Note: the PDK is modified. The flow below ran on IHP SG13G2 with a modified .lib file, in which the cells' delays, pin capacitances and power were randomly rescaled. The results are therefore not those of the original IHP SG13G2. The other PDK files (.lef, .gds, wire RC) are unchanged.

### src/rtl/core_pkg.sv
// core_pkg: shared funct3 encodings, mem/wb FSM states and byte-enable constants
package core_pkg;
  localparam logic [2:0] F3_B  = 3'b000;
  localparam logic [2:0] F3_H  = 3'b001;
  localparam logic [2:0] F3_W  = 3'b010;
  localparam logic [2:0] F3_BU = 3'b100;
  localparam logic [2:0] F3_HU = 3'b101;
  localparam logic [3:0] BE_B  = 4'b0001;
  localparam logic [3:0] BE_H  = 4'b0011;
  localparam logic [3:0] BE_W  = 4'b1111;
  typedef enum logic {IDLE, ACCESS} state_t;
endpackage

### src/rtl/load_align.sv
// load_align: selects the load lane from a bus word and sign/zero-extends it
module load_align
  import core_pkg::*;
(
  input  logic [31:0] rdata,
  input  logic [1:0]  a,
  input  logic [2:0]  funct3,
  output logic [31:0] data
);
  logic [31:0] bs;
  logic [31:0] hs;
  // halfword lane follows a[1] only; byte lane follows a[1:0]
  always_comb begin
    bs = rdata >> {a, 3'b000};
    hs = rdata >> {a[1], 4'b0000};
    data = funct3 == F3_B  ? {{24{bs[7]}}, bs[7:0]} :
           funct3 == F3_BU ? {24'b0, bs[7:0]} :
           funct3 == F3_H  ? {{16{hs[15]}}, hs[15:0]} :
           funct3 == F3_HU ? {16'b0, hs[15:0]} : rdata;
  end
endmodule

### src/rtl/mem_wb_stage.sv
// mem_wb_stage: RV32I memory/writeback stage; MEM_MISALIGN_TRAP_EN adds a misalign trap output
module mem_wb_stage
  import core_pkg::*;
#(
  parameter int XLEN   = 32,
  parameter int ADDR_W = 32
) (
  input  logic              cpu_clk,
  input  logic              rst,
  input  logic              ex_valid,
  input  logic [4:0]        ex_rd,
  input  logic [XLEN-1:0]   ex_alu,
  input  logic [XLEN-1:0]   ex_store_data,
  input  logic              ex_mem_rd,
  input  logic              ex_mem_wr,
  input  logic [2:0]        ex_funct3,
  input  logic              ex_reg_wr,
  output logic              mem_req,
  output logic              mem_we,
  output logic [ADDR_W-1:0] mem_addr,
  output logic [3:0]        mem_be,
  output logic [XLEN-1:0]   mem_wdata,
  input  logic [XLEN-1:0]   mem_rdata,
  input  logic              mem_ack,
  output logic              stall,
  output logic [XLEN-1:0]   wb,
  output logic [4:0]        rd,
`ifdef MEM_MISALIGN_TRAP_EN
  output logic              misalign,
`endif
  output logic              wb_sig
);
  state_t            state_q;
  logic              consumed_q, req_q, we_q, wbs_q, regwr_q;
  logic [ADDR_W-1:0] addr_q;
  logic [3:0]        be_q, be_d;
  logic [XLEN-1:0]   wdata_q, wdata_d, wb_q, ld;
  logic [4:0]        rd_q, rdl_q;
  logic [2:0]        f3_q;
  logic [1:0]        a_q;
  logic              accept, memop, mis, go;
`ifdef MEM_MISALIGN_TRAP_EN
  logic              mis_q;
  assign misalign = mis_q;
  assign mis = (ex_funct3[1:0] == 2'b01 && ex_alu[0]) || (ex_funct3[1:0] == 2'b10 && ex_alu[1:0] != 2'b00);
`else
  assign mis = 1'b0;
`endif
  assign mem_req   = req_q;
  assign mem_we    = we_q;
  assign mem_addr  = addr_q;
  assign mem_be    = be_q;
  assign mem_wdata = wdata_q;
  assign wb        = wb_q;
  assign rd        = rd_q;
  assign wb_sig    = wbs_q;
  load_align u_align (.rdata(mem_rdata), .a(a_q), .funct3(f3_q), .data(ld));
  // acceptance, stall and store lane placement for the instruction on the ex_* inputs
  always_comb begin
    accept  = state_q == IDLE && ex_valid && !consumed_q;
    memop   = ex_mem_rd || ex_mem_wr;
    go      = accept && memop && !mis;
    stall   = !rst && (state_q == ACCESS ? !mem_ack : go);
    be_d    = ex_funct3[1:0] == 2'b00 ? BE_B << ex_alu[1:0] :
              ex_funct3[1:0] == 2'b01 ? BE_H << {ex_alu[1], 1'b0} : BE_W;
    wdata_d = ex_funct3[1:0] == 2'b00 ? {4{ex_store_data[7:0]}} :
              ex_funct3[1:0] == 2'b01 ? {2{ex_store_data[15:0]}} : ex_store_data;
  end
  // IDLE/ACCESS sequencing; bus outputs stay frozen while ACCESS waits for the ack
  always_ff @(posedge cpu_clk) begin
    if (rst) begin
      state_q    <= IDLE;
      consumed_q <= 1'b0;
      req_q      <= 1'b0;
      we_q       <= 1'b0;
      addr_q     <= '0;
      be_q       <= '0;
      wdata_q    <= '0;
      wb_q       <= '0;
      rd_q       <= '0;
      wbs_q      <= 1'b0;
      rdl_q      <= '0;
      f3_q       <= '0;
      a_q        <= '0;
      regwr_q    <= 1'b0;
`ifdef MEM_MISALIGN_TRAP_EN
      mis_q      <= 1'b0;
`endif
    end else begin
      consumed_q <= 1'b0;
      wbs_q      <= 1'b0;
`ifdef MEM_MISALIGN_TRAP_EN
      mis_q      <= accept && memop && mis;
`endif
      if (state_q == IDLE) begin
        if (accept && !memop) begin
          wb_q  <= ex_alu;
          rd_q  <= ex_rd;
          wbs_q <= ex_reg_wr;
        end else if (go) begin
          state_q <= ACCESS;
          req_q   <= 1'b1;
          we_q    <= ex_mem_wr && !ex_mem_rd;
          addr_q  <= {ex_alu[ADDR_W-1:2], 2'b00};
          be_q    <= be_d;
          wdata_q <= wdata_d;
          rdl_q   <= ex_rd;
          f3_q    <= ex_funct3;
          a_q     <= ex_alu[1:0];
          regwr_q <= ex_reg_wr;
        end
      end else if (mem_ack) begin
        state_q    <= IDLE;
        req_q      <= 1'b0;
        consumed_q <= 1'b1;
        if (!we_q) begin
          wb_q  <= ld;
          rd_q  <= rdl_q;
          wbs_q <= regwr_q && rdl_q != 5'd0;
        end
      end
    end
  end
endmodule

### config.mk
export PLATFORM = ihp-sg13g2
export DESIGN_NAME = mem_wb_stage
export DESIGN_NICKNAME = d
export VERILOG_FILES = /design/src/rtl/core_pkg.sv /design/src/rtl/load_align.sv /design/src/rtl/mem_wb_stage.sv
export SDC_FILE = /design/constraint.sdc
export NUM_CORES = 1
export LEC_CHECK = 0
export BUFFER_PORTS_ARGS = -buffer_cell sg13g2_buf_4
export CORE_MARGIN = 18
export CORE_UTILIZATION = 54
export DETAILED_ROUTE_END_ITERATION = 6
export LIB_FILES = /design/modified/sg13g2_stdcell_typ_1p20V_25C.lib
export PLACE_DENSITY_LB_ADDON = 0.05
export SYNTH_ARGS = -nofsm -noshare
export SYNTH_HDL_FRONTEND = slang
export SYNTH_HIERARCHICAL = 1
export SYNTH_SLANG_ARGS = --single-unit
export TNS_END_PERCENT = 1
### constraint.sdc
create_clock -name cpu_clk -period 1.7 [get_ports cpu_clk]
set_clock_uncertainty 0.15 [all_clocks]
set_input_delay 0.34 -clock cpu_clk [delete_from_list [all_inputs] [get_ports cpu_clk]]
set_output_delay 0.34 -clock cpu_clk [all_outputs]
set_load 0.005 [all_outputs]
### ihp-sg13g2_excerpts/config.mk
# Some lines of ihp-sg13g2/config.mk
# A value set with ?= is a default, which the design's own settings replace.
export DONT_USE_CELLS += \
sg13g2_lgcp_1 \
sg13g2_sighold \
sg13g2_slgcp_1 \
sg13g2_dfrbp_2
export MIN_ROUTING_LAYER    ?= Metal2
export MAX_ROUTING_LAYER    ?= Metal5
### ihp-sg13g2_excerpts/tech.lef
# Some lines of ihp-sg13g2/lef/sg13g2_tech.lef
LAYER Metal2
  TYPE ROUTING ;
  DIRECTION VERTICAL ;
  PITCH 0.48 ;
  WIDTH 0.20 ;
END Metal2
LAYER Metal3
  TYPE ROUTING ;
  DIRECTION HORIZONTAL ;
  PITCH 0.42 ;
  WIDTH 0.20 ;
END Metal3
LAYER Metal4
  TYPE ROUTING ;
  DIRECTION VERTICAL ;
  PITCH 0.48 ;
  WIDTH 0.20 ;
END Metal4
LAYER Metal5
  TYPE ROUTING ;
  DIRECTION HORIZONTAL ;
  PITCH 0.42 ;
  WIDTH 0.20 ;
END Metal5
# Some lines of ihp-sg13g2/lef/sg13g2_stdcell.lef
SITE CoreSite
  CLASS CORE ;
  SIZE 0.48 BY 3.78 ;
END CoreSite
### ihp-sg13g2_excerpts/setRC.tcl
# Some lines of ihp-sg13g2/setRC.tcl
# kohm/um and pF/um, for estimates until the routed wires are extracted.
set_layer_rc -layer Metal2 -resistance 2.53519E-03 -capacitance 1.69121E-04
set_layer_rc -layer Metal3 -resistance 1.54329E-03 -capacitance 1.82832E-04
set_layer_rc -layer Metal4 -resistance 6.31424E-04 -capacitance 1.66454E-04
set_layer_rc -layer Metal5 -resistance 6.84051E-04 -capacitance 8.57431E-05
set_wire_rc -signal -resistance 2.07259E-03 -capacitance 1.73072E-04
set_wire_rc -clock -resistance 2.48603E-03 -capacitance 1.44812E-04
### ihp-sg13g2_excerpts/modified/cells.lib
/* Modified .lib (not the original IHP SG13G2 values) */
/* Excerpt of the modified library that the flow read. Cells: for some kinds of gate, the type with
   the most instances after synthesis (run 1). It also covers part of the worst setup path after
   synthesis (run 1). Some of that path's arcs have their delay table, with only the index points
   near the path's slews and loads. Of an arc's conditions, only those that set its delay on the
   path are kept. Further tables are examples, with their first few index points only. Other cells,
   attributes and tables are omitted. */
/* /design/modified/sg13g2_stdcell_typ_1p20V_25C.lib (modified) */
library (sg13g2_stdcell_typ_1p20V_25C) {
  delay_model : table_lookup;
  capacitive_load_unit (1,pf);
  leakage_power_unit : "1pW";
  time_unit : "1ns";
  voltage_unit : "1V";
  input_threshold_pct_fall : 50;
  input_threshold_pct_rise : 50;
  nom_voltage : 1.2;
  output_threshold_pct_fall : 50;
  output_threshold_pct_rise : 50;
  slew_lower_threshold_pct_fall : 20;
  slew_lower_threshold_pct_rise : 20;
  slew_upper_threshold_pct_fall : 80;
  slew_upper_threshold_pct_rise : 80;
  power_lut_template (POWER_7x7ds1) {
    variable_1 : input_transition_time;
    variable_2 : total_output_net_capacitance;
  }
  lu_table_template (TIMING_DELAY_7x7ds1) {
    variable_1 : input_net_transition;
    variable_2 : total_output_net_capacitance;
  }
  power_lut_template (passive_POWER_7x1ds1) {
    variable_1 : input_transition_time;
  }
  cell (sg13g2_a21oi_1) {
    area : 9.072;
    cell_leakage_power : 57.2385;
    pin (Y) {
      direction : "output";
      function : "!((A1*A2)+B1)";
      max_capacitance : 0.3;
      timing () {
        related_pin : "B1";
        timing_sense : negative_unate;
        timing_type : combinational;
        when : "(A1 * !A2)";
        cell_fall (TIMING_DELAY_7x7ds1) {
          index_1 ("0.0966, 0.174");
          index_2 ("0.001, 0.0234");
          values ( \
            "0.04537, 0.124139", \
            "0.0573117, 0.15967" \
          );
        }
      }
    }
    pin (A1) {
      direction : "input";
      capacitance : 0.0039181;
      rise_capacitance : 0.0038817;
      fall_capacitance : 0.0039545;
    }
    pin (A2) {
      direction : "input";
      capacitance : 0.00396434;
      rise_capacitance : 0.00402457;
      fall_capacitance : 0.00390411;
    }
    pin (B1) {
      direction : "input";
      capacitance : 0.00374178;
      rise_capacitance : 0.00383344;
      fall_capacitance : 0.00365013;
    }
  }
  cell (sg13g2_and2_1) {
    area : 9.072;
    cell_leakage_power : 82.566;
    pin (X) {
      direction : "output";
      function : "(A*B)";
      max_capacitance : 0.3;
      timing () {
        related_pin : "A";
        timing_sense : positive_unate;
        timing_type : combinational;
        cell_rise (TIMING_DELAY_7x7ds1) {
          index_1 ("0.0186, 0.0966");
          index_2 ("0.001, 0.0234, 0.039");
          values ( \
            "0.0470712, 0.0959082, 0.126937", \
            "0.0699259, 0.119454, 0.150429" \
          );
        }
      }
    }
    pin (A) {
      direction : "input";
      capacitance : 0.00333075;
      rise_capacitance : 0.00333312;
      fall_capacitance : 0.00332837;
    }
    pin (B) {
      direction : "input";
      capacitance : 0.00332232;
      rise_capacitance : 0.00339224;
      fall_capacitance : 0.00325239;
    }
  }
  cell (sg13g2_buf_1) {
    area : 7.2576;
    cell_leakage_power : 86.0473;
    pin (X) {
      direction : "output";
      function : "A";
      max_capacitance : 0.3;
      timing () {
        related_pin : "A";
        timing_sense : positive_unate;
        timing_type : combinational;
        cell_rise (TIMING_DELAY_7x7ds1) {
          index_1 ("0.0186, 0.0966, 0.174");
          index_2 ("0.001, 0.0234, 0.039");
          values ( \
            "0.0467188, 0.108396, 0.149358", \
            "0.0779958, 0.140274, 0.181302", \
            "0.0975607, 0.160532, 0.201482" \
          );
        }
      }
    }
    pin (A) {
      direction : "input";
      capacitance : 0.002535;
      rise_capacitance : 0.00256786;
      fall_capacitance : 0.00250214;
    }
  }
  cell (sg13g2_dfrbpq_1) {
    area : 48.9888;
    cell_leakage_power : 408.413;
    pin (Q) {
      direction : "output";
      function : "IQ";
      max_capacitance : 0.3;
      timing () {
        related_pin : "CLK";
        timing_sense : non_unate;
        timing_type : rising_edge;
        cell_rise (TIMING_DELAY_7x7ds1) {
          index_1 ("0.0186, 0.0966");
          index_2 ("0.001, 0.0234");
          values ( \
            "0.135991, 0.192754", \
            "0.168678, 0.225941" \
          );
        }
      }
    }
    pin (CLK) {
      direction : "input";
      capacitance : 0.00290816;
      rise_capacitance : 0.00311782;
      fall_capacitance : 0.00266357;
      internal_power () {
        rise_power (passive_POWER_7x1ds1) {
          index_1 ("0.0186, 0.0966");
          values ( \
            "0.0161283, 0.0155643" \
          );
        }
      }
    }
    pin (D) {
      direction : "input";
      capacitance : 0.0014906;
      rise_capacitance : 0.00148001;
      fall_capacitance : 0.00150121;
    }
    pin (RESET_B) {
      direction : "input";
      capacitance : 0.00534099;
      rise_capacitance : 0.00535142;
      fall_capacitance : 0.0053323;
    }
    ff (IQ,IQN) {
      clear : "RESET_B'";
      clocked_on : "CLK";
      next_state : "D";
    }
  }
  cell (sg13g2_inv_1) {
    area : 5.4432;
    cell_leakage_power : 27.7214;
    pin (Y) {
      direction : "output";
      function : "!(A)";
      max_capacitance : 0.3;
      timing () {
        related_pin : "A";
        timing_sense : negative_unate;
        timing_type : combinational;
        cell_rise (TIMING_DELAY_7x7ds1) {
          index_1 ("0.0186, 0.0966");
          index_2 ("0.001, 0.0234");
          values ( \
            "0.0148066, 0.0611258", \
            "0.02868, 0.0917129" \
          );
        }
      }
    }
    pin (A) {
      direction : "input";
      capacitance : 0.00372769;
      rise_capacitance : 0.00379496;
      fall_capacitance : 0.00366042;
    }
  }
  cell (sg13g2_mux2_1) {
    area : 18.144;
    cell_leakage_power : 103.462;
    pin (X) {
      direction : "output";
      function : "(!S*A0)+(S*A1)";
      max_capacitance : 0.3;
      timing () {
        related_pin : "A0";
        timing_sense : positive_unate;
        timing_type : combinational;
        cell_rise (TIMING_DELAY_7x7ds1) {
          index_1 ("0.0186, 0.0966");
          index_2 ("0.001, 0.0234, 0.039");
          values ( \
            "0.0629876, 0.119291, 0.154682", \
            "0.0913016, 0.14787, 0.183338" \
          );
        }
      }
    }
    pin (A0) {
      direction : "input";
      capacitance : 0.00330885;
      rise_capacitance : 0.00335938;
      fall_capacitance : 0.00325832;
    }
    pin (A1) {
      direction : "input";
      capacitance : 0.00343269;
      rise_capacitance : 0.00348301;
      fall_capacitance : 0.00338236;
    }
    pin (S) {
      direction : "input";
      capacitance : 0.00600987;
      rise_capacitance : 0.00606494;
      fall_capacitance : 0.0059548;
    }
  }
  cell (sg13g2_nand2_1) {
    area : 7.2576;
    cell_leakage_power : 35.7481;
    pin (Y) {
      direction : "output";
      function : "!(A*B)";
      max_capacitance : 0.3;
      timing () {
        related_pin : "A";
        timing_sense : negative_unate;
        timing_type : combinational;
        cell_rise (TIMING_DELAY_7x7ds1) {
          index_1 ("0.0186, 0.0966");
          index_2 ("0.001, 0.0234, 0.039");
          values ( \
            "0.0184016, 0.0703568, 0.105378", \
            "0.0354015, 0.104906, 0.141176" \
          );
        }
      }
      internal_power () {
        related_pin : "B";
        rise_power (POWER_7x7ds1) {
          index_1 ("0.0186, 0.0966, 0.174");
          index_2 ("0.001, 0.0234, 0.039");
          values ( \
            "0.00164961, 0.00177438, 0.00175351", \
            "0.0015206, 0.00165926, 0.00166365", \
            "0.00161898, 0.00160711, 0.00163849" \
          );
        }
      }
    }
    pin (A) {
      direction : "input";
      capacitance : 0.00337654;
      rise_capacitance : 0.00342534;
      fall_capacitance : 0.00332774;
    }
    pin (B) {
      direction : "input";
      capacitance : 0.0034844;
      rise_capacitance : 0.00362236;
      fall_capacitance : 0.00334643;
    }
  }
  cell (sg13g2_nor2_1) {
    area : 7.2576;
    cell_leakage_power : 41.4618;
    pin (Y) {
      direction : "output";
      function : "!(A+B)";
      max_capacitance : 0.3;
      timing () {
        related_pin : "A";
        timing_sense : negative_unate;
        timing_type : combinational;
        cell_rise (TIMING_DELAY_7x7ds1) {
          index_1 ("0.0186, 0.0966");
          index_2 ("0.001, 0.0234, 0.039");
          values ( \
            "0.0482401, 0.198855, 0.3021", \
            "0.0754522, 0.234646, 0.338239" \
          );
        }
      }
      internal_power () {
        related_pin : "B";
        rise_power (POWER_7x7ds1) {
          index_1 ("0.0186, 0.0966");
          index_2 ("0.001, 0.0234, 0.039");
          values ( \
            "0.00180351, 0.00214083, 0.00214286", \
            "0.00173615, 0.00193633, 0.001965" \
          );
        }
      }
    }
    pin (A) {
      direction : "input";
      capacitance : 0.00322312;
      rise_capacitance : 0.00319291;
      fall_capacitance : 0.00325333;
    }
    pin (B) {
      direction : "input";
      capacitance : 0.0030942;
      rise_capacitance : 0.00317234;
      fall_capacitance : 0.00301606;
    }
  }
  cell (sg13g2_o21ai_1) {
    area : 9.072;
    cell_leakage_power : 79.7832;
    pin (Y) {
      direction : "output";
      function : "!((A1+A2)*B1)";
      max_capacitance : 0.3;
      timing () {
        related_pin : "A1";
        timing_sense : negative_unate;
        timing_type : combinational;
        cell_rise (TIMING_DELAY_7x7ds1) {
          index_1 ("0.0186, 0.0966");
          index_2 ("0.001, 0.0234, 0.039");
          values ( \
            "0.0641678, 0.214682, 0.317745", \
            "0.0915344, 0.245791, 0.349125" \
          );
        }
      }
    }
    pin (A1) {
      direction : "input";
      capacitance : 0.00343898;
      rise_capacitance : 0.00353346;
      fall_capacitance : 0.0033445;
    }
    pin (A2) {
      direction : "input";
      capacitance : 0.00340741;
      rise_capacitance : 0.00359809;
      fall_capacitance : 0.00321673;
    }
    pin (B1) {
      direction : "input";
      capacitance : 0.00327382;
      rise_capacitance : 0.00336561;
      fall_capacitance : 0.00318203;
    }
  }
  cell (sg13g2_or2_1) {
    area : 9.072;
    cell_leakage_power : 83.8734;
    pin (X) {
      direction : "output";
      function : "(A+B)";
      max_capacitance : 0.3;
      timing () {
        related_pin : "A";
        timing_sense : positive_unate;
        timing_type : combinational;
        cell_rise (TIMING_DELAY_7x7ds1) {
          index_1 ("0.0186, 0.0966");
          index_2 ("0.001, 0.0234, 0.039");
          values ( \
            "0.0417114, 0.0905323, 0.122673", \
            "0.0692125, 0.118421, 0.1506" \
          );
        }
      }
    }
    pin (A) {
      direction : "input";
      capacitance : 0.00251812;
      rise_capacitance : 0.00250849;
      fall_capacitance : 0.00252775;
    }
    pin (B) {
      direction : "input";
      capacitance : 0.00234306;
      rise_capacitance : 0.00239594;
      fall_capacitance : 0.00229018;
    }
  }
  cell (sg13g2_tiehi) {
    area : 7.2576;
    cell_leakage_power : 30.775;
    pin (L_HI) {
      direction : "output";
      function : "1";
    }
  }
}
Results with the modified .lib:
### Word level (Yosys, flattened, before mapping)

Index checks and enable logic that the tools add are counted.

* register bits: 119
* input port bits: 111
* output and inout bits: 109
* word-level logic and storage cells: 79

* eq/ne operators: 7
* shift operators: 4
* multiplexer cells: 30
* bitwise logic cells: 2
* reduce and logical (&&, ||, !) cells: 22

Operator list (count)
* $mux W32: 10
* $shr A32 B5 Y16: 1
* $shr A32 B5 Y8: 1
* $mux W5: 4
* $mux W1: 14
* $reduce_and A3 Y1: 3
* $mux W4: 2
* $logic_and A1 B1 Y1: 7
* $eq A3 B3 Y1 const B: 2
* $ne A2 B2 Y1 const B: 3
* $logic_not A1 Y1: 5
* $reduce_bool A5 Y1: 1
* $reduce_bool A2 Y1: 2
* $shl A1 B2 Y4 const A: 1
* $shl A2 B2 Y4 const A: 1
* $eq A3 B1 Y1 const B: 1
* $logic_not A3 Y1: 1
* $eq A2 B1 Y1 const B: 1
* $logic_not A2 Y1: 1
* $not A1 Y1: 2
* $reduce_or A2 Y1: 1
* $logic_or A1 B1 Y1: 1

### Logic depth before layout (Yosys ltp)

Gate-level depths: netlist (run 1).

* depth after elaboration: 8
* depth in mapped cells: 9
* depth with buffers taken out: 6

### Modules after synthesis

Netlist (run 1), hierarchy kept.

By module, submodules not included
* mem_wb_stage: instances 1, cells each 625, area an instance 10830.2 sq um, sequential area each 5829.7 sq um
* load_align: instances 1, cells each 140, area an instance 1580.3 sq um, sequential area each 0.0 sq um

### Worst setup path before layout (run 1)

No wires, ideal clock.

* kind: input -> output
* from: input port rst
* to: output port stall
* data arrival time: 0.793 ns
* data required time: 1.210 ns
* slack: 0.417 ns
* cell stages on the path: 4
* path buffers: 3
* cell sequence: buf_1 > buf_1 > buf_1 > a21oi_1

* longest elaborated chain between the ends: 2

RTL lines
* start, declared: line mem_wb_stage.sv:9 `input logic rst,`
* $logic_not A1 Y1: line mem_wb_stage.sv:63 `stall = !rst && (state_q == ACCESS ? !mem_ack : go);`
* $logic_and A1 B1 Y1: line mem_wb_stage.sv:63
* end, declared: line mem_wb_stage.sv:25 `output logic stall,`

Every way passes these cells.

### Final worst setup path (run 1)

* from: input port mem_ack
* to: output port stall

* longest elaborated chain between the ends: 3

RTL lines
* start, declared: line mem_wb_stage.sv:24 `input logic mem_ack,`
* $logic_not A1 Y1: line mem_wb_stage.sv:63
* $mux W1: line mem_wb_stage.sv:63
* $logic_and A1 B1 Y1: line mem_wb_stage.sv:63

Every way passes these cells.

### Cells and area after synthesis (run 1), for the excerpt's cell types

Instances and area
* nand2_1: count 139, area of all instances 1008.8 sq um
* dfrbpq_1: count 119, area of all instances 5829.7 sq um
* nor2_1: count 86, area of all instances 624.2 sq um
* a21oi_1: count 65, area of all instances 589.7 sq um
* o21ai_1: count 55, area of all instances 499.0 sq um
* mux2_1: count 32, area of all instances 580.6 sq um
* buf_1: count 30, area of all instances 217.7 sq um
* inv_1: count 15, area of all instances 81.6 sq um
* and2_1: count 3, area of all instances 27.2 sq um
* or2_1: count 3, area of all instances 27.2 sq um
* tiehi: count 1, area of all instances 7.3 sq um
* types not in the excerpt (17): count 217, area of all instances 2917.6 sq um
* total: count 765, area of all instances 12410.5 sq um

### Slew, load and delay along the worst setup path after synthesis (run 1)

No wires, ideal clock.

* kind: input -> output
* arrival at the input port: 0.3400 ns

Arc by arc
* buf_1: timing arc A -> X, edges rise -> rise, input transition 0.0000 ns, fanout 3, output load 0.0077 pF, cell delay 0.0577 ns
* buf_1: timing arc A -> X, edges rise -> rise, input transition 0.0384 ns, fanout 10, output load 0.0309 pF, cell delay 0.1362 ns
* buf_1: timing arc A -> X, edges rise -> rise, input transition 0.1259 ns, fanout 10, output load 0.0383 pF, cell delay 0.1872 ns
* a21oi_1: timing arc B1 -> Y, edges rise -> fall, input transition 0.1544 ns, fanout 1, output load 0.0050 pF, cell delay 0.0715 ns

* data arrival time: 0.7926 ns
* data required time: 1.2100 ns
* slack: 0.4174 ns

Results with the modified .lib:
==> qor.yml, run 1 <==
chipWidth_um: 188
syn_area_per_cell_um2: 16.2
worstSetupStartpoint: "mem_ack"
hold_end: "f3_q[2]$_SDFFE_PP0P_"
final_nets: 1326
grt_max_degree: 17
placed_area_um2: 16300
grt_pass1_vias: 7063
yosysTopAreaCellShare_pct: 47.0
finalCriticalPeriod_ps: 1580
dpl.hpwl_um: 25800
drive_gt1_share_pct: 24.0
antenna_left: 0
regArea_um2: 5830
n_antenna_cell: 0
synth_seq_cells: 119
setup-violations-final: 0
crit_fanout: 2
clockBufferDepth: 3
worstMarginPinSlew_ps: 319
hold_class: "in -> reg"
first_pass_iters: 5
rows: 39
reg2reg_to: "wb[5]$_SDFFE_PP0P_"
grt_pass1_wl_um: 50300
wl_per_cell_um: 27.1
clock.fmax_ghz: 0.633
p_per_area_nw_per_um2: 637
cts.sinks: 119
dieArea_um2: 35200
initial_core_util_pct: 55.7
whs_path_depth: 3
slew_violations: 0
cts_tree: "built"
syn_inst: 765
status: "complete, but fails checks"
design_area_um2: 18300
critPathArrivalTime_ps: 1090
ioPinCount: 220
ys_warn_count: 4
finalPower_mw: 11.7
end_kind: "output pin"
finalHoldViolCount: 0
clk_pin_slew_ps: 20
fillCellCount: 878
hold_start: "ex_funct3[2]"
crit_type: "in -> out"
cts_buffers: 49
synthDistinctLibCells: 28
post-route-util_pct: 82.2
cp.required_ps: 1210
startpoint_type: "input pin"
core_um2: 22300
root_buffer: "buf_8"
rsz0062_at_grt: "false"
yosysSeqAreaShare_pct: 47.0
slew-limit-headroom_pct: 87.3
drv_cap: 0
drcViolationCount: 0
track_usage_pct: 12.4
drv_fanout: 1
r2r_slack_ps: 190
grt.overflow.total: 0
netlist_area_um2: 12400
violations: "max-fanout violations"
vias_per_cell: 5.63
ir_worst_vdd_v: 0.0108
power_leakage_nw: 268
htree_levels: 5
portBuffers: 217
yosys-top-cells-area: "dfrbpq_1 47%, nand2_1 8.1%, a221oi_1 5.3%"
vias: 6874
reg2reg_depth: 8
antenna_found_initial: 0
insertion_delay_ps: 350
drtIter0Drc: 490
fin_crit_sh_pct: 93.0
well_tap_count: 0
fin_setup_tns_ps: 0
routed_wirelength_um: 33100
multi_input_area_um2: 5480
yosysTopAreaCell: "dfrbpq_1"
holdWs_ps: 7.66
area_growth_pct: 47.6
dieHeight_um: 188
gp_congestion: 0.590
r2r-start: "a_q[1]$_SDFFE_PP0P_"
report_power, final:
| group | total, mW | switching (mW) | internal [mW] |
|---|---|---|---|
| clock | 4.41 | 1.18 | 3.23 |
| combinational | 1.27 | 0.598 | 0.668 |
| sequential | 6.00 | 0.0893 | 5.91 |
timing repair:
| action | 4_1_cts | 5_1_grt |
|---|---|---|
| setup buffers | 1 | 0 |
| hold endpoints to repair | 25 | 1 |
| hold buffers | 25 | 1 |
| endpoints found under the setup margin | 1 | 1 |
| pin swaps | 1 | 0 |
| gates resized for setup | 0 | 1 |
worst max path at each step:
stage / end / slack (ps) / cells past startpoint
CTS: stall / 60 / 4
floorplan: stall / 420 / 4
detailed placement: mem_addr[27]$_SDFFE_PP0P_ / 200 / 7
global placement: wb[11]$_SDFFE_PP0P_ / 240 / 7
global route: stall / 90 / 4
finish: stall / 120 / 5
area by class of cell:
cell class	count	share of cell area [%]
Clock buffer	58	8.65
Inverter	15	0.446
Multi-Input combinational cell	553	29.9
Sequential cell	119	31.8
Tie cell	121	4.79
Timing Repair Buffer	356	24.4
metal layers:
metal	wire length (µm)	GRT usage (%)	vias to the layer above	share of wire, %
Metal1	-	-	3515	-
Metal2	17400	32.0	3129	53
Metal4	1470	0.327	0	4.5
Metal3	14200	18.8	230	43
Metal5	0	0	-	0
critical path: stages:
cell and delay, ps:
dlygate4sd3_1 360, buf_4 80, nand2b_1 90, a21oi_1 110, buf_4 110
placed cells by master (no fill, tap or decap), drive strengths merged:
| cell type | n |
|---|---|
| or2 | 3 |
| a21oi | 65 |
| and3 | 1 |
| nand3 | 12 |
| mux2 | 32 |
| nor2b | 9 |
| dfrbpq | 119 |
| buf | 388 |
| nand3b | 9 |
| a21o | 8 |
| mux4 | 9 |
| nand2 | 140 |
| nor4 | 1 |
| nand2b | 49 |
| inv | 15 |
| a221oi | 45 |
| nor2 | 90 |
| dlygate4sd3 | 26 |
| tiehi | 119 |
| nor3 | 22 |
| o21ai | 55 |
| tielo | 2 |
| and2 | 3 |
per-stage QoR:
step                      setup WS (ps)  cells
after global routing               88.5   1222
final                               120   1222
after global placement              241   1137
after floorplan                     417    884
after CTS                          56.1   1221
after detailed placement            196   1137
state kept, by name, summed over array words and instances, names as in the netlist:
signal      count
mem_wdata      32
wb             32
mem_addr       30
rd              5
rdl_q           5
mem_be          4
f3_q            3
a_q             2
consumed_q      1
mem_req         1
mem_we          1
regwr_q         1
state_q         1
wb_sig          1
cell families (layout without fill, tap and decap cells):
family,Yosys count,after routing,share of synthesized area [%]
AO/OA/AOI/OAI,173,173,14.9
buffers and inverters,91,429,8.74
flip-flops,119,119,47.0
multiplexers,41,41,7.44
other,2,121,0.117
AND/OR/NAND/NOR,339,339,21.9
cell usage after synthesis, drive strengths merged:
master / n
o21ai: 55
dfrbpq: 119
nand2b: 49
tiehi: 1
or2: 3
and3: 1
nand3b: 9
nor3: 22
a221oi: 45
nor2: 90
tielo: 1
a21oi: 65
buf: 76
mux2: 32
nand2: 140
inv: 15
mux4: 9
nand3: 12
a21o: 8
and2: 3
nor4: 1
nor2b: 9
No activity file was read; power rests on OpenSTA's default activity.
==> run 2, diff against run 1 <==
--- a/config.mk
+++ b/config.mk
@@ -10,7 +10,7 @@
 export CORE_UTILIZATION = 54
 export DETAILED_ROUTE_END_ITERATION = 6
 export LIB_FILES = /design/modified/sg13g2_stdcell_typ_1p20V_25C.lib
-export PLACE_DENSITY_LB_ADDON = 0.05
+export PLACE_DENSITY = 0.83
 export SYNTH_ARGS = -nofsm -noshare
 export SYNTH_HDL_FRONTEND = slang
 export SYNTH_HIERARCHICAL = 1
Results with the modified .lib:
==> run 2 against run 1 <==
Net effect:
- the run still ends with max-fanout violations unresolved
- power rose by 0.23%
- design area rose by 0.36%
- utilization increased by 0.29 points
- sequential power is essentially flat
- via count grew 2.5%
- worst hold slack better by 8.5 ps
- cell count is 0.16% lower
- sequential cell count did not move
- combinational power is essentially flat
- register-to-register slack got worse by 80 ps
- non-clock buffer count fell by 2
- critical path type is now reg -> reg
- critical endpoint is now mem_wdata[7]$_SDFFE_PP0P_
- largest power group unchanged
==> qor.yml, run 2 (synthesis gave the netlist of run 1 again) <==
pwr-share-comb_pct: 11.0
finalHoldViolCount: 0
antenna_found_initial: 0
hold_start: "ex_alu[0]"
crit_slowest_cell: "dlygate4sd3_1"
critPathArrivalTime_ps: 1690
ir_worst_vdd_v: 0.00958
violations: "max-fanout violations"
chipWidth_um: 188
track_usage_pct: 12.6
gp_congestion: 0.601
finalWorstSetupSlack_ps: 110
dieHeight_um: 188
crit_fanout: 8
layout_common_cells: "220 x buf_4, 139 x nand2_1, 119 x dfrbpq_1, 119 x tiehi, 86 x nor2_1"
end_kind: "flip-flop"
core_um2: 22300
grt_pass1_wl_um: 51000
vias: 7047
grt_pass1_vias: 7161
whs_path_depth: 3
status: "complete, but fails checks"
cts.sinks: 119
rows: 39
worstMarginPinSlew_ps: 325
grt_max_degree: 17
crit_top_cell: "buf_2"
max_stage_delay_ps: 350
regArea_um2: 5830
grt.overflow.total: 0
crit_type: "reg -> reg"
rsz0062_at_grt: "false"
pre_cts_slack_ps: 187
well_tap_count: 0
power.share.clock_pct: 37.8
n_antenna_cell: 0
reg2reg_to: "mem_wdata[7]$_SDFFE_PP0P_"
slew-limit-headroom_pct: 87.0
insertion_delay_ps: 360
hold_class: "in -> reg"
r2r-start: "state_q$_SDFF_PP0_"
cts_tree: "built"
postCtsSetupBuffers: 0
vias_per_cell: 5.78
htree_levels: 5
final_nets: 1324
r2r_slack_ps: 110
finalCriticalPeriod_ps: 1590
drv_fanout: 1
dr_wl_metal4_um: 2060
finalPower_mw: 11.7
layout_commonest_cell: "buf_4"
fillCellCount: 854
drcViolationCount: 0
power.switching_mw: 1.88
wl_metal3_um: 14000
root_buffer: "buf_8"
dpl.hpwl_um: 26000
portBuffers: 217
wl_metal2_um: 17700
cts_resized: 0
multi_input_area_um2: 5480
first_pass_iters: 5
cp_top_family: "buffers and inverters"
p_per_area_nw_per_um2: 636
slew_violations: 0
clockBufferDepth: 3
fin_crit_sh_pct: 93.5
startpoint_type: "flip-flop"
drtIter0Drc: 568
dieArea_um2: 35200
clk_pin_slew_ps: 20
cts_buffers: 49
antenna_left: 0
drive_gt1_share_pct: 24.5
initial_core_util_pct: 55.7
path_buf_inv: 3
hold_buffers: 30
p_int_mw: 9.82
worstPathCellList: "nor2_2 > and3_1 > buf_2 > buf_2 > nand2_1 > a21oi_1 > dlygate4sd3_1"
fin_setup_tns_ps: 0
reg2reg_depth: 7
post-route-util_pct: 82.5
area_growth_pct: 48.2
power_leakage_nw: 269
hold_end: "a_q[0]$_SDFFE_PP0P_"
switching_share_pct: 16.1
drv_cap: 0
seq_power_share_pct: 51.3
setup-violations-final: 0
clock.fmax_ghz: 0.629
ioPinCount: 220
cp.required_ps: 1800
wl_per_cell_um: 27.8
routed_wirelength_um: 33900
==> run 2: cell count changes in the layout (fill, tap and decap cells not counted), sizes merged <==
cell | previous run | this run
buf | 388 | 378
dlygate4sd3 | 26 | 34
==> run 2: power by group through the flow <==
stage	Sequential (mW)	Clock (mW)	Combinational (mW)
detailed placement	6.03	0	1.20
global route	6.01	4.60	1.39
global placement	6.03	0	1.18
finish	6.00	4.42	1.28
floorplan	6.01	0	0.668
CTS	6.00	4.45	1.26
==> run 2: cell type report <==
type                            count  share of cell area [%]
Clock buffer                       58                    8.62
Timing Repair Buffer              354                    24.6
Multi-Input combinational cell    553                    29.8
Sequential cell                   119                    31.7
Inverter                           15                   0.444
Tie cell                          121                    4.78
==> run 2: tightest hold or removal path: stages <==
cell and delay (ps):
buf_4 70, nand2_1 30, a21oi_1 50
==> run 2: how the worst max path moves through the flow <==
stage / from / end / slack, ps / cells past startpoint
2_1_floorplan: rst / stall / 420 / 4
3_3_place_gp: ex_mem_wr / wb[28]$_SDFFE_PP0P_ / 230 / 6
3_5_place_dp: ex_mem_wr / wb[1]$_SDFFE_PP0P_ / 190 / 7
4_1_cts: state_q$_SDFF_PP0_ / mem_wdata[7]$_SDFFE_PP0P_ / 120 / 7
5_1_grt: state_q$_SDFF_PP0_ / mem_wdata[7]$_SDFFE_PP0P_ / 6 / 7
6_report: state_q$_SDFF_PP0_ / mem_wdata[7]$_SDFFE_PP0P_ / 110 / 7
==> run 2: through the flow <==
| step | instance area (µm²) | hold slack, ps | cells |
|---|---|---|---|
| floorplan | 13300 | 98.2 | 884 |
| global placement | 16200 | 110 | 1128 |
| detailed placement | 16200 | 115 | 1128 |
| CTS | 18300 | 1.07 | 1216 |
| global route | 18400 | 1.43 | 1220 |
| finish | 18400 | 16.2 | 1220 |
==> run 2: metal layers <==
metal,part of all wire (%),up-vias,track usage (%)
Metal5,0.097,-,0
Metal4,6.1,11,0.854
Metal3,41,292,18.2
Metal2,52,3229,33.3
Metal1,-,3515,-
==> run 3, diff against run 2 <==
--- a/config.mk
+++ b/config.mk
@@ -8,9 +8,11 @@
 export BUFFER_PORTS_ARGS = -buffer_cell sg13g2_buf_4
 export CORE_MARGIN = 18
 export CORE_UTILIZATION = 54
+export CTS_CLUSTER_SIZE = 7
 export DETAILED_ROUTE_END_ITERATION = 6
 export LIB_FILES = /design/modified/sg13g2_stdcell_typ_1p20V_25C.lib
 export PLACE_DENSITY = 0.83
+export RECOVER_POWER = 50
 export SYNTH_ARGS = -nofsm -noshare
 export SYNTH_HDL_FRONTEND = slang
 export SYNTH_HIERARCHICAL = 1
Results with the modified .lib:
==> run 3 against run 2 <==
Net effect:
- the flow still finishes with violations (max-fanout violations)
- fmax down 2.9%
- critical path depth grew 2
- largest cell class unchanged
- sequential power about the same
- largest power group unchanged
- first-iteration DRC count grew 8.8%
- via count about the same
- critical path type is now in -> reg
==> qor.yml, run 3 (synthesis gave the netlist of run 1 again) <==
status: "complete, but fails checks"
violations: "max-fanout violations"
grt_pass1_vias: 7161
fin_crit_sh_pct: 96.3
insertion_delay_ps: 360
stdcell_count: 1220
r2r_slack_ps: 100
fillCellCount: 861
whs_path_depth: 3
slew-limit-headroom_pct: 87.3
drtIter0Drc: 618
layout_commonest_cell: "nand2_1"
gp_congestion: 0.601
initial_core_util_pct: 55.7
rsz0062_at_grt: "false"
vias_per_cell: 5.78
ir_worst_vdd_v: 0.00961
dieArea_um2: 35200
well_tap_count: 0
slew_violations: 0
crit_fanout: 8
end_kind: "flip-flop"
critPathArrivalTime_ps: 1700
final_nets: 1324
hold_class: "in -> reg"
metal3_usage_pct: 18.2
grt_pass1_wl_um: 51000
clock.fmax_ghz: 0.611
drcViolationCount: 0
fin_setup_tns_ps: 0
grt.overflow.total: 0
layout_common_cells: "139 x nand2_1, 119 x dfrbpq_1, 119 x tiehi"
gr-usage-metal2_pct: 33.3
routed_wirelength_um: 34100
drive_gt1_share_pct: 15.7
multi_input_area_um2: 5480
finalHoldViolCount: 0
power_leakage_nw: 257
busiest_layer: "Metal2"
drv_fanout: 1
cp.required_ps: 1770
worstMarginPinSlew_ps: 319
clockBufferDepth: 3
dieHeight_um: 188
finalWorstSetupSlack_ps: 63.7
cts_tree: "built"
cts.sinks: 119
chipWidth_um: 188
portBuffers: 217
pre_cts_slack_ps: 187
setup-violations-final: 0
first_pass_iters: 5
crit_slowest_cell: "dlygate4sd3_1"
reg2reg_depth: 7
drv_cap: 0
startpoint_type: "input pin"
dpl.hpwl_um: 26000
cts_buffers: 49
track_usage_pct: 12.6
dp.cells: 1128
grt_max_degree: 17
regArea_um2: 5830
core_um2: 22300
antenna_left: 0
n_antenna_cell: 0
crit_top_cell: "buf_1"
clk_pin_slew_ps: 20
rows: 39
worstPathCellList: "dlygate4sd3_1 > buf_4 > nand2_2 > nor2_2 > buf_1 > buf_8 > buf_1 > nor2_1 > a221oi_1"
root_buffer: "buf_8"
htree_levels: 5
finalCriticalPeriod_ps: 1640
wl_per_cell_um: 27.9
metal4_usage_pct: 0.854
ioPinCount: 220
area_growth_pct: 47.6
p_per_area_nw_per_um2: 636
vias: 7048
crit_type: "in -> reg"
max_stage_delay_ps: 340
antenna_found_initial: 0
-- run 3: cell count changes in the layout (fill, tap and decap cells not counted) --
cell and change:
buf_4 -106, buf_2 -2, buf_1 +12, dlygate4sd2_1 +96
-- run 3: final cells by class --
type                            count  area share [%]
Sequential cell                   119            31.8
Multi-Input combinational cell    553            29.9
Timing Repair Buffer              354            24.3
Clock buffer                       58            8.66
Tie cell                          121            4.80
Inverter                           15           0.446
-- run 3: path summary, 6_finish.rpt --
kind | start | endpoint
max | mem_ack | wb[27]$_SDFFE_PP0P_
min | ex_alu[0] | a_q[0]$_SDFFE_PP0P_
max reg2reg | state_q$_SDFF_PP0_ | mem_wdata[7]$_SDFFE_PP0P_
min reg2reg | mem_addr[26]$_SDFFE_PP0P_ | mem_addr[26]$_SDFFE_PP0P_
-- run 3: power by group --
part / switching [mW] / internal, mW
combinational: 0.612 / 0.631
sequential: 0.0727 / 5.91
clock: 1.19 / 3.23
total: 1.87 / 9.78
-- run 3: metal layers --
layer   vias to the layer above  wire length, µm
Metal3                      283            14100
Metal4                        4             1900
Metal5                        -                8
Metal2                     3252            18100
Metal1                     3509                -
-- run 3: what timing repair did --
| action | 4_1_cts | 5_1_grt |
|---|---|---|
| setup buffers | 0 | 0 |
| resized for setup | 0 | 0 |
| hold endpoints to repair | 30 | 4 |
| hold buffers | 30 | 4 |
-- run 3: worst max-delay path: cells and delay by family --
family                 cells  cell delay (ps)
buffers and inverters      5              970
AO/OA/AOI/OAI              1              170
AND/OR/NAND/NOR            3              240
-- run 3: stage by stage --
stage | cell area, µm² | hold slack, ps | power [mW] | util, %
3_3_place_gp | 16200 | 110 | 7.20 | 72.9
3_5_place_dp | 16200 | 115 | 7.23 | 72.9
4_1_cts | 18300 | 1.07 | 11.7 | 82.2
6_report | 18300 | 15.8 | 11.6 | 82.2
5_1_grt | 18300 | 1.43 | 11.9 | 82.2
2_1_floorplan | 13300 | 98.2 | 6.68 | -
